**config.mk**
```make
export PLATFORM = asap7
export DESIGN_NAME = scratch_pad_ctrl
export DESIGN_NICKNAME = d
export VERILOG_FILES = /design/src/rtl/scratch_pad_pkg.sv /design/src/rtl/spc_read_seq.sv /design/src/rtl/scratch_pad_ctrl.sv
export SDC_FILE = /design/constraint.sdc
export NUM_CORES = 1
export LEC_CHECK = 0
export BUFFER_PORTS_ARGS = -buffer_cell BUFx2_ASAP7_75t_R
export CAP_MARGIN = 0
export CORE_MARGIN = 1
export CORE_UTILIZATION = 40
export CORNER = WC
export DETAILED_ROUTE_END_ITERATION = 7
export PLACE_DENSITY = 0.7
export SLEW_MARGIN = 20
export SYNTH_ARGS = -nofsm -noshare
export SYNTH_HDL_FRONTEND = slang
export SYNTH_SLANG_ARGS = --single-unit
```
**constraint.sdc**
```tcl
# times in ps, capacitances in fF
create_clock -name clk -period 550 [get_ports clk]
set_clock_uncertainty 20 [all_clocks]
set_input_delay 110 -clock clk [delete_from_list [all_inputs] [get_ports clk]]
set_output_delay 110 -clock clk [all_outputs]
set_load 2 [all_outputs]
```
**src/rtl/scratch_pad_pkg.sv**
```systemverilog
// Shared types and address-field positions for the scratch-pad ping-pong controller.
package scratch_pad_pkg;

   typedef enum logic [1:0] {
      R_IDLE,
      R_WAIT,
      R_VALID
   } rd_state_t;

   // data_in_addr layout: {bank, bram_idx[6:0], half}
   localparam int BANK_BIT  = 8;
   localparam int IDX_MSB   = 7;
   localparam int IDX_LSB   = 1;
   localparam int HALF_BIT  = 0;
   localparam int NUM_BANKS = 2;

endpackage

```
**src/rtl/spc_read_seq.sv**
```systemverilog
// Read-side sequencer: selects the full bank, waits out the BRAM read latency,
// then holds tile_valid until the consumer releases the bank.
module spc_read_seq
   import scratch_pad_pkg::*;
#(
   parameter int RD_LAT = 2
) (
   input  logic       clk,
   input  logic       rst,
   input  logic [1:0] bank_full,
   input  logic       tile_done,
   output logic       rbank,
   output logic       data_out_addr,
   output logic       tile_valid,
   output logic       clr
);

   localparam logic [2:0] LAT_INIT = 3'(RD_LAT - 1);

   rd_state_t  state;
   rd_state_t  state_nxt;
   logic [2:0] lat_cnt;
   logic       start;

   always_ff @(posedge clk or posedge rst) begin
      if (rst) state <= R_IDLE;
      else     state <= state_nxt;
   end

   always_comb begin
      state_nxt = state;
      case (state)
         R_IDLE:  if (bank_full[rbank]) state_nxt = R_WAIT;
         R_WAIT:  if (lat_cnt == 3'd0)  state_nxt = R_VALID;
         R_VALID: if (tile_done)        state_nxt = R_IDLE;
         default: state_nxt = R_IDLE;
      endcase
   end

   always_comb begin
      tile_valid = (state == R_VALID);
      clr        = (state == R_VALID) && tile_done;
      start      = (state == R_IDLE) && bank_full[rbank];
   end

   // The read address is committed one latency window before tile_valid rises.
   always_ff @(posedge clk or posedge rst) begin
      if (rst) begin
         rbank         <= 1'b0;
         data_out_addr <= 1'b0;
         lat_cnt       <= 3'd0;
      end else begin
         if (start) begin
            data_out_addr <= rbank;
            lat_cnt       <= LAT_INIT;
         end else if ((state == R_WAIT) && (lat_cnt != 3'd0)) begin
            lat_cnt <= lat_cnt - 3'd1;
         end
         if (clr) rbank <= ~rbank;
      end
   end

endmodule

```
**src/rtl/scratch_pad_ctrl.sv**
```systemverilog
// Ping-pong load/read controller for the two-bank scratch pad.
// Optional tile-framing check enabled by defining SCRATCH_PAD_CTRL_LAST_CHECK_EN (adds in_last).
module scratch_pad_ctrl
   import scratch_pad_pkg::*;
#(
   parameter int NUM_BRAM = 65,
   parameter int RD_LAT   = 2
) (
   input  logic        clk,
   input  logic        rst,
   input  logic        in_valid,
   output logic        in_ready,
   input  logic [31:0] in_data,
`ifdef SCRATCH_PAD_CTRL_LAST_CHECK_EN
   input  logic        in_last,
`endif
   output logic        wen,
   output logic [8:0]  data_in_addr,
   output logic [31:0] data_in,
   output logic        data_out_addr,
   output logic        tile_valid,
   input  logic        tile_done,
   output logic [1:0]  bank_full,
   output logic        err
);

   localparam int         WORDS    = 2 * NUM_BRAM;
   localparam logic [7:0] LAST_CNT = 8'(WORDS - 1);

   logic       wbank;
   logic [7:0] wcnt;
   logic       hs;
   logic       tile_end;
   logic       close_pend;
   logic       close_bank;
   logic       rbank;
   logic       clr;
   logic [1:0] set_vec;
   logic [1:0] clr_vec;

   assign in_ready = !bank_full[wbank] && !rst;
   assign hs       = in_valid && in_ready;
   assign tile_end = hs && (wcnt == LAST_CNT);

   always_comb begin
      set_vec = close_pend ? (2'b01 << close_bank) : 2'b00;
      clr_vec = clr ? (2'b01 << rbank) : 2'b00;
   end

   // Write stage: accepted word appears on the scratch-pad port one cycle later.
   always_ff @(posedge clk or posedge rst) begin
      if (rst) begin
         wen          <= 1'b0;
         data_in_addr <= 9'd0;
         data_in      <= 32'd0;
         wbank        <= 1'b0;
         wcnt         <= 8'd0;
      end else begin
         wen <= hs;
         if (hs) begin
            data_in_addr <= {wbank, wcnt[IDX_MSB:IDX_LSB], wcnt[HALF_BIT]};
            data_in      <= in_data;
            if (tile_end) begin
               wcnt  <= 8'd0;
               wbank <= ~wbank;
            end else begin
               wcnt <= wcnt + 8'd1;
            end
         end
      end
   end

   // Full flag lags the last write by one cycle so the BRAM write lands before any read.
   always_ff @(posedge clk or posedge rst) begin
      if (rst) begin
         close_pend <= 1'b0;
         close_bank <= 1'b0;
         bank_full  <= 2'b00;
      end else begin
         close_pend <= tile_end;
         if (tile_end) close_bank <= wbank;
         bank_full <= (bank_full | set_vec) & ~clr_vec;
      end
   end

`ifdef SCRATCH_PAD_CTRL_LAST_CHECK_EN
   always_ff @(posedge clk or posedge rst) begin
      if (rst)                                         err <= 1'b0;
      else if (hs && (in_last != (wcnt == LAST_CNT)))  err <= 1'b1;
   end
`else
   assign err = 1'b0;
`endif

   spc_read_seq #(
      .RD_LAT (RD_LAT)
   ) u_read_seq (
      .clk           (clk),
      .rst           (rst),
      .bank_full     (bank_full),
      .tile_done     (tile_done),
      .rbank         (rbank),
      .data_out_addr (data_out_addr),
      .tile_valid    (tile_valid),
      .clr           (clr)
   );

endmodule

```
==> flow_summary.json, run 1 <==
{
  "place_area_sq_um": 51.48,
  "post-route-period-util_pct": 92.03,
  "startpoint_type": "flip-flop",
  "cp_max_fo": 5,
  "core.rowCount": 37,
  "postCtsSetupRepairBufs": 0,
  "grt_max_degree": 53,
  "core-area_sq_um": 101.4,
  "via_per_inst": 5.675,
  "worst_ep_required_time_ps": 420,
  "cp.arrival_ps": 376,
  "dieArea_sq_um": 148.9,
  "clk_latency_ps": 95,
  "dp_hpwl_um": 562.8,
  "final_layout_size_suffix_gt1_share_pct": 45.90,
  "max_stage_delay_ps": 131,
  "clockBufferDepth": 2,
  "fin_nets": 458,
  "ys_seq_area_share_pct": 56.44,
  "r2r_start": "wbank",
  "ys_types": 31,
  "hold_violations": 0,
  "startpoint": "wbank",
  "die_h_um": 12.20,
  "outcome": "complete, no violations",
  "ant_nets": 0,
  "rsz0062_at_grt": "false",
  "io_buffers": 82,
  "final_area_sq_um": 53.00,
  "cts_resized": 0,
  "vias": 2843,
  "final.min_clock_period_ps": 506.1,
  "ys_warn_count": 1,
  "p_leak_nw": 478.7,
  "initial_core_util_pct": 41.06,
  "detail_route.drc_violations": 0,
  "wl_per_cell_um": 1.549,
  "r2r_cells": 6,
  "synthCells": 278,
  "syn_area_per_cell_sq_um": 0.1498,
  "wl_m2_um": 273,
  "hp-class": "input pin to flip-flop",
  "syn2layout_area_growth_pct": 27.28,
  "grt_pass1_vias": 2832,
  "hold_start": "tile_done",
  "path_clk_slew_ps": 47,
  "insertedDiodeCount": 0,
  "syn_area_sq_um": 41.64,
  "root_buffer": "BUFx2",
  "grtUsageTotal_pct": 6.660,
  "clock_sinks": 62,
  "p_total_uw": 423.3,
  "cp_slowest_cell": "DFFASRHQNx1",
  "cts_tree": "built",
  "setup_viol": 0,
  "vdd_drop_max_uv": 2778,
  "holdPathStages": 3,
  "io_pins": 84,
  "cts_inserted_buffers": 9,
  "worst_pin_slew_ps": 207.2,
  "drtPass1Iterations": 2,
  "critPathCaptureType": "output pin",
  "pwr_density_cell_nw_per_um2": 7988,
  "max-slew-margin-rel_pct": 35.25,
  "gp_routability_congestion": 0.5111,
  "slew_viol_final": 0,
  "die_x_um": 12.20,
  "cap_violations": 0,
  "max_freq_ghz": 1.976,
  "wl_m4_um": 57,
  "drt_iter0_drc": 66,
  "grt_first_pass_wirelength_um": 1272,
  "fillers": 577,
  "path_cells": "NAND2x1, OAI21x1, AND2x2, BUFx2",
  "wirelength_um": 776,
  "fin_util_pct": 52.26,
  "hold_buffers": 0,
  "m3WireLength_um": 374,
  "worstSetupPathType": "flip-flop to output pin",
  "setup-tns-final_ps": 0,
  "grt-ovfl-total": 0,
  "synth.ff_latch_count": 62,
  "htree_levels": 3
}
## per-stage QoR
step	hold slack, ps	setup slack, ps	instances
3_3_place_gp	80.75	79.10	484
2_1_floorplan	74.40	19.09	339
3_5_place_dp	82.05	70.69	484
6_report	26.60	43.86	501
4_1_cts	4.607	38.84	500
5_1_grt	15.20	18.12	501
## kinds of logic (layout without fill, tap and decap cells)
family	count (synthesis)	after routing	share of synthesized area [%]
XOR/XNOR	7	7	2.696
buffers and inverters	74	162	9.419
AND/OR/NAND/NOR	76	76	16.84
flip-flops	62	62	56.44
AO/OA/AOI/OAI	57	57	14.39
other	2	63	0.2101
## area by class of cell
| class | count | area, sq um | share of cell area (%) |
|---|---|---|---|
| Sequential cell | 62 | 23.50 | 44.35 |
| Multi-Input combinational cell | 140 | 14.13 | 26.66 |
| Timing Repair Buffer | 85 | 6.226 | 11.75 |
| Inverter | 61 | 2.785 | 5.254 |
| Tie cell | 63 | 2.756 | 5.199 |
| Tap cell | 74 | 2.158 | 4.072 |
| Clock buffer | 14 | 1.283 | 2.421 |
| Clock inverter | 2 | 0.1604 | 0.3026 |
## synthesized netlist by cell type
cell | number | share of area, %
TIELOx1 | 1 | 0.11
OAI21x1 | 2 | 0.56
TIEHIx1 | 1 | 0.11
BUFx3 | 6 | 1.3
OR2x2 | 33 | 6.9
AOI221x1 | 1 | 0.49
OR4x1 | 4 | 0.98
AND2x2 | 6 | 1.3
AO21x1 | 4 | 0.84
AO22x1 | 1 | 0.32
XOR2x2 | 4 | 1.5
INVx1 | 58 | 6.1
OR5x1 | 2 | 0.56
INVx2 | 1 | 0.14
NAND2x1 | 13 | 2.7
AND3x1 | 7 | 1.5
NOR2x1 | 2 | 0.42
AOI21x1 | 3 | 0.84
BUFx4f | 1 | 0.28
XNOR2x2 | 3 | 1.2
AO32x1 | 1 | 0.28
INVx5 | 1 | 0.25
OR3x1 | 5 | 1.1
AND4x1 | 3 | 0.74
DFFASRHQNx1 | 62 | 56
INVx3 | 1 | 0.18
BUFx6f | 1 | 0.35
NAND3x2 | 1 | 0.70
OA211x2 | 1 | 0.28
OA21x2 | 44 | 11
BUFx2 | 5 | 0.88
## registers in the layout, summed over array words and instances (netlist names)
register                  count
bank_full                     2
close_bank                    1
close_pend                    1
data_in                      32
data_in_addr                  9
u_read_seq.data_out_addr      1
u_read_seq.lat_cnt            3
u_read_seq.rbank              1
u_read_seq.state              2
wbank                         1
wcnt                          8
wen                           1
## routing by layer
layer	global-route usage, %	vias to the layer above	share of wire, %
M3	13.26	142	48
M6	0	0	0
M7	0	-	0
M4	2.138	73	7.3
M5	4.367	0	9.0
M1	-	1082	-
M2	13.15	1546	35
## worst max-delay path, delay by kind of cell (launching register included)
family / cells / cell delay, ps
flops: 1 / 131
simple gates: 2 / 81
compound gates: 1 / 38
buf+inv: 1 / 34
## placed cells by master, fill, tap and decap left out, drive strengths merged
cell type and count:
OR2 33, OR4 4, AOI21 3, AND2 6
XNOR2 3, DFFASRHQN 62, AND4 3, AOI221 1
INV 63, OA211 1, NOR2 2, AO32 1
OAI21 2, BUF 99, AND3 7, OR5 2
NAND2 13, AO21 4, OR3 5, TIELO 1
TIEHI 62, AO22 1, XOR2 4, NAND3 1
OA21 44
## final timing paths
check	endpoint	slack, ps
worst max-delay path	in_ready	44
worst min-delay path	u_read_seq.state[1]	27
worst max register to register	data_in[26]	65
worst min register to register	bank_full[0]	77
max in group asynchronous	wcnt[5]	295
min in group asynchronous	data_in[23]	33
## power breakdown
part	leakage (nW)	internal [mW]	total [mW]	switching, mW
combinational	295	0.0879	0.172	0.0837
sequential	161	0.159	0.185	0.0258
clock	22.3	0.0301	0.0667	0.0365
total	479	0.277	0.423	0.146
(Power assumes the default switching activity.)
==> inputs of run 2 (changes only) <==
--- a/config.mk
+++ b/config.mk
@@ -7,6 +7,7 @@
 export LEC_CHECK = 0
 export BUFFER_PORTS_ARGS = -buffer_cell BUFx2_ASAP7_75t_R
 export CAP_MARGIN = 0
+export CORE_ASPECT_RATIO = 0.75
 export CORE_MARGIN = 1
 export CORE_UTILIZATION = 40
 export CORNER = WC
==> flow_summary.json, run 2 (same netlist as run 1, synthesis figures left out) <==
{
  "outcome": "complete, no violations",
  "clk_latency_ps": 90,
  "dp_hpwl_um": 553,
  "cts_inserted_buffers": 9,
  "max-slew-margin-rel_pct": 26.43,
  "syn2layout_area_growth_pct": 27.45,
  "grt_first_pass_wirelength_um": 1254,
  "path_clk_slew_ps": 32,
  "wl_per_cell_um": 1.566,
  "critPathCaptureType": "output pin",
  "dieArea_sq_um": 149.3,
  "hp-class": "input pin to async pin",
  "cap_violations": 0,
  "fillers": 567,
  "grt-ovfl-total": 0,
  "grtUsageTotal_pct": 6.449,
  "rsz0062_at_grt": "false",
  "clock_sinks": 62,
  "die_x_um": 13.78,
  "reg2reg_slack_ps": 53,
  "hold_buffers": 0,
  "io_pins": 84,
  "setup_viol": 0,
  "final.min_clock_period_ps": 504.7,
  "pwr_density_cell_nw_per_um2": 8251,
  "die_h_um": 10.84,
  "largest-register": "data_in",
  "startpoint_type": "flip-flop",
  "r2r-end": "data_in_addr[2]",
  "drtPass1Iterations": 3,
  "insertedDiodeCount": 0,
  "r2r_cells": 6,
  "root_buffer": "BUFx4",
  "vias": 2788,
  "slew_viol_final": 0,
  "multi_input_comb_area_sq_um": 14.13,
  "max_freq_ghz": 1.981,
  "final_area_sq_um": 53.07,
  "setup-tns-final_ps": 0,
  "vdd_drop_max_uv": 1926,
  "post-route-period-util_pct": 91.76,
  "hold_violations": 0,
  "register_area_sq_um": 23.50,
  "core.rowCount": 32,
  "worst_ep_required_time_ps": 420,
  "ant_nets": 0,
  "initial_core_util_pct": 41.13,
  "cp_max_fo": 4,
  "top_regs": "data_in: 32 flops, data_in_addr: 9 flops, wcnt: 8 flops",
  "layout_common_cells": "83 x BUFx2, 62 x DFFASRHQNx1, 62 x TIEHIx1",
  "via_per_inst": 5.678,
  "postCtsSetupRepairBufs": 0,
  "p_leak_nw": 488.7,
  "grt_pass1_vias": 2630,
  "fin_nets": 458,
  "detail_route.drc_violations": 0,
  "grt_max_degree": 53,
  "wirelength_um": 769,
  "place_area_sq_um": 51.26,
  "htree_levels": 3,
  "io_buffers": 82,
  "cts_resized": 0,
  "final_common_cell": "BUFx2",
  "r2r_start": "bank_full[0]",
  "worst_pin_slew_ps": 235.4,
  "cts_tree": "built",
  "final_layout_size_suffix_gt1_share_pct": 45.90,
  "gp_routability_congestion": 0.5316,
  "core-area_sq_um": 101.2,
  "cp.arrival_ps": 375,
  "clockBufferDepth": 2,
  "drt_iter0_drc": 60,
  "largest_register_ffs": 32,
  "worstSetupPathType": "flip-flop to output pin"
}
run 2: cell types whose count changed in the layout (fill, tap and decap cells not counted):
cell    previous run  this run
BUFx8              0         2
BUFx2             95        83
BUFx10             2         1
BUFx4              0         9
INVx3              3         4
INVx5              1         2
run 2: worst max-delay path: stages (launching register included):
cell and delay (ps):
DFFASRHQNx1 119, BUFx2 49, OAI21x1 41, AND2x2 44, BUFx2 31
run 2: how the worst max path moves through the flow:
stage	startpoint	end	cells past startpoint
final	wbank	in_ready	4
after floorplan	rst	wcnt[5]	5
after global placement	bank_full[0]	data_in_addr[0]	6
after global routing	wbank	data_in_addr[1]	6
after detailed placement	bank_full[0]	data_in_addr[0]	6
after CTS	wbank	in_ready	4
run 2: per-stage QoR:
step / hold WS, ps / instances / setup WS (ps) / util (%) / total power, mW
2_1_floorplan: 74.40 / 339 / 19.09 / - / 0.3149
3_3_place_gp: 81.23 / 475 / 73.89 / 50.63 / 0.3601
3_5_place_dp: 84.83 / 475 / 61.51 / 50.63 / 0.3618
4_1_cts: 14.30 / 491 / 43.42 / 52.42 / 0.4412
5_1_grt: 13.65 / 491 / 27.64 / 52.42 / 0.4540
6_report: 12.65 / 491 / 45.31 / 52.42 / 0.4379
run 2: cell type report:
class | count | share of cell area, %
well taps | 64 | 3.516
clock buffers | 12 | 2.775
repair buffers | 85 | 11.73
multi-input cells | 140 | 26.62
inverters | 61 | 5.247
flip-flops and latches | 62 | 44.29
tie cells | 63 | 5.192
clock inverters | 4 | 0.6319
run 2: routing by layer:
layer  wire length, um  GRT usage [%]
M5                  43          3.116
M7                   0              0
M6                   0              0
M2                 317          14.62
M3                 333          11.22
M4                  75          3.196
run 2: power by group:
part	internal [mW]	total (mW)	switching [mW]	leakage, nW
logic	0.0880	0.173	0.0846	297
registers	0.159	0.185	0.0257	161
clock network	0.0412	0.0797	0.0385	31.0
total	0.289	0.438	0.149	489
==> inputs of run 3 (changes only) <==
==> constraint.sdc (replaced) <==
# times in ps, capacitances in fF
create_clock -name clk -period 561 [get_ports clk]
set_clock_uncertainty 20 [all_clocks]
set_input_delay 112.2 -clock clk [delete_from_list [all_inputs] [get_ports clk]]
set_output_delay 112.2 -clock clk [all_outputs]
set_load 2 [all_outputs]
==> flow_summary.json, run 3 (same netlist as run 1, synthesis figures left out) <==
{
  "layout_common_cells": "83 x BUFx2, 62 x DFFASRHQNx1, 62 x TIEHIx1",
  "largest_register_ffs": 32,
  "insertedDiodeCount": 0,
  "post-route-period-util_pct": 89.83,
  "max-slew-margin-rel_pct": 49.60,
  "io_pins": 84,
  "clk_latency_ps": 91,
  "place_area_sq_um": 51.19,
  "detail_route.drc_violations": 0,
  "top_regs": "data_in: 32 flops, data_in_addr: 9 flops, wcnt: 8 flops",
  "worst_ep_required_time_ps": 429,
  "worstSetupPathType": "flip-flop to output pin",
  "multi_input_comb_area_sq_um": 14.13,
  "htree_levels": 3,
  "final.min_clock_period_ps": 503.9,
  "final_common_cell": "BUFx2",
  "rsz0062_at_grt": "false",
  "grt_first_pass_wirelength_um": 1276,
  "die_h_um": 10.84,
  "placedCellCount": 474,
  "cts_tree": "built",
  "postLayoutSetupSlackWorst_ps": 57.07,
  "hold_violations": 0,
  "p_total_uw": 422.0,
  "fin_nets": 459,
  "vias": 2857,
  "drtPass1Iterations": 4,
  "outcome": "complete, no violations",
  "cts_resized": 0,
  "critPathCaptureType": "output pin",
  "clockBufferDepth": 2,
  "grtUsageTotal_pct": 6.601,
  "pwr_density_cell_nw_per_um2": 7924,
  "max_freq_ghz": 1.984,
  "cap_violations": 0,
  "wl_per_cell_um": 1.581,
  "final_layout_size_suffix_gt1_share_pct": 46.03,
  "via_per_inst": 5.807,
  "register_area_sq_um": 23.50,
  "syn2layout_area_growth_pct": 27.91,
  "clock_sinks": 62,
  "wl_m4_um": 91,
  "die_x_um": 13.78,
  "gp_routability_congestion": 0.5317,
  "core-area_sq_um": 101.2,
  "slew_viol_final": 0,
  "core.rowCount": 32,
  "m3WireLength_um": 340,
  "cp.arrival_ps": 372,
  "worst_pin_slew_ps": 161.3,
  "initial_core_util_pct": 41.13,
  "ant_nets": 0,
  "wl_m2_um": 306,
  "fillers": 532,
  "io_buffers": 82,
  "postCtsSetupRepairBufs": 0,
  "hold_buffers": 0,
  "vdd_drop_max_uv": 1665,
  "hp-class": "input pin to async pin",
  "grt-ovfl-total": 0,
  "wirelength_um": 778,
  "drt_iter0_drc": 45,
  "startpoint_type": "flip-flop",
  "p_leak_nw": 491.5,
  "dieArea_sq_um": 149.3,
  "path_clk_slew_ps": 34,
  "grt_pass1_vias": 2745,
  "cts_inserted_buffers": 9,
  "root_buffer": "BUFx4",
  "final_area_sq_um": 53.26,
  "fin_cells": 492,
  "setup_viol": 0,
  "cp_max_fo": 5,
  "largest-register": "data_in",
  "dp_hpwl_um": 541,
  "grt_max_degree": 53,
  "pre_cts_ws_ps": 66.85,
  "setup-tns-final_ps": 0
}
==> run 3: cell count changes in the layout (fill, tap and decap cells not counted) <==
cell	change
BUFx12f	+1
BUFx8	-1
BUFx10	-1
BUFx12	+1
INVx3	+1
==> run 3: worst max-delay path, stage by stage, from the launching register on <==
cell         delay (ps)
DFFASRHQNx1         129
NAND2x1              38
OAI21x1              38
AND2x2               44
BUFx2                33
==> run 3: layer usage <==
layer | part of all wire [%] | vias up | track usage [%]
M3 | 44 | 208 | 11.57
M1 | - | 1083 | -
M6 | 0 | 0 | 0
M4 | 12 | 48 | 3.458
M5 | 5.1 | 0 | 2.978
M2 | 39 | 1518 | 14.87
M7 | 0 | - | 0
==> run 3: cell type report <==
cell class                 count  share of cell area, %
clock buffer                  11                  2.190
clock inverter                 5                 0.7665
inverter                      61                  5.229
multi-input combinational    140                  26.53
sequential                    62                  44.13
tap                           64                  3.504
tie                           63                  5.174
timing repair buffer          86                  12.48
==> run 3: worst paths after layout <==
check,endpoint,start,slack [ps],cells after the start
min in group clk,u_read_seq.state[1],tile_done,35,3
worst max register to register,data_in_addr[8],wbank,61,6
worst min register to register,bank_full[1],close_bank,79,2
worst min-delay path,bank_full[1],rst,13,2
worst max-delay path,in_ready,wbank,57,4
max in group asynchronous,data_in[26],rst,303,5
==> run 3: power breakdown <==
group	internal [mW]	total [mW]	switching (mW)
clock network	0.0319	0.0703	0.0384
logic	0.0869	0.170	0.0826
registers	0.156	0.182	0.0255
==> run 3: metrics by stage <==
step | hold WS, ps | util (%)
floorplan | 74.40 | -
global placement | 81.55 | 50.56
detailed placement | 82.27 | 50.56
CTS | 12.30 | 52.12
global route | 8.775 | 52.61
finish | 13.47 | 52.61
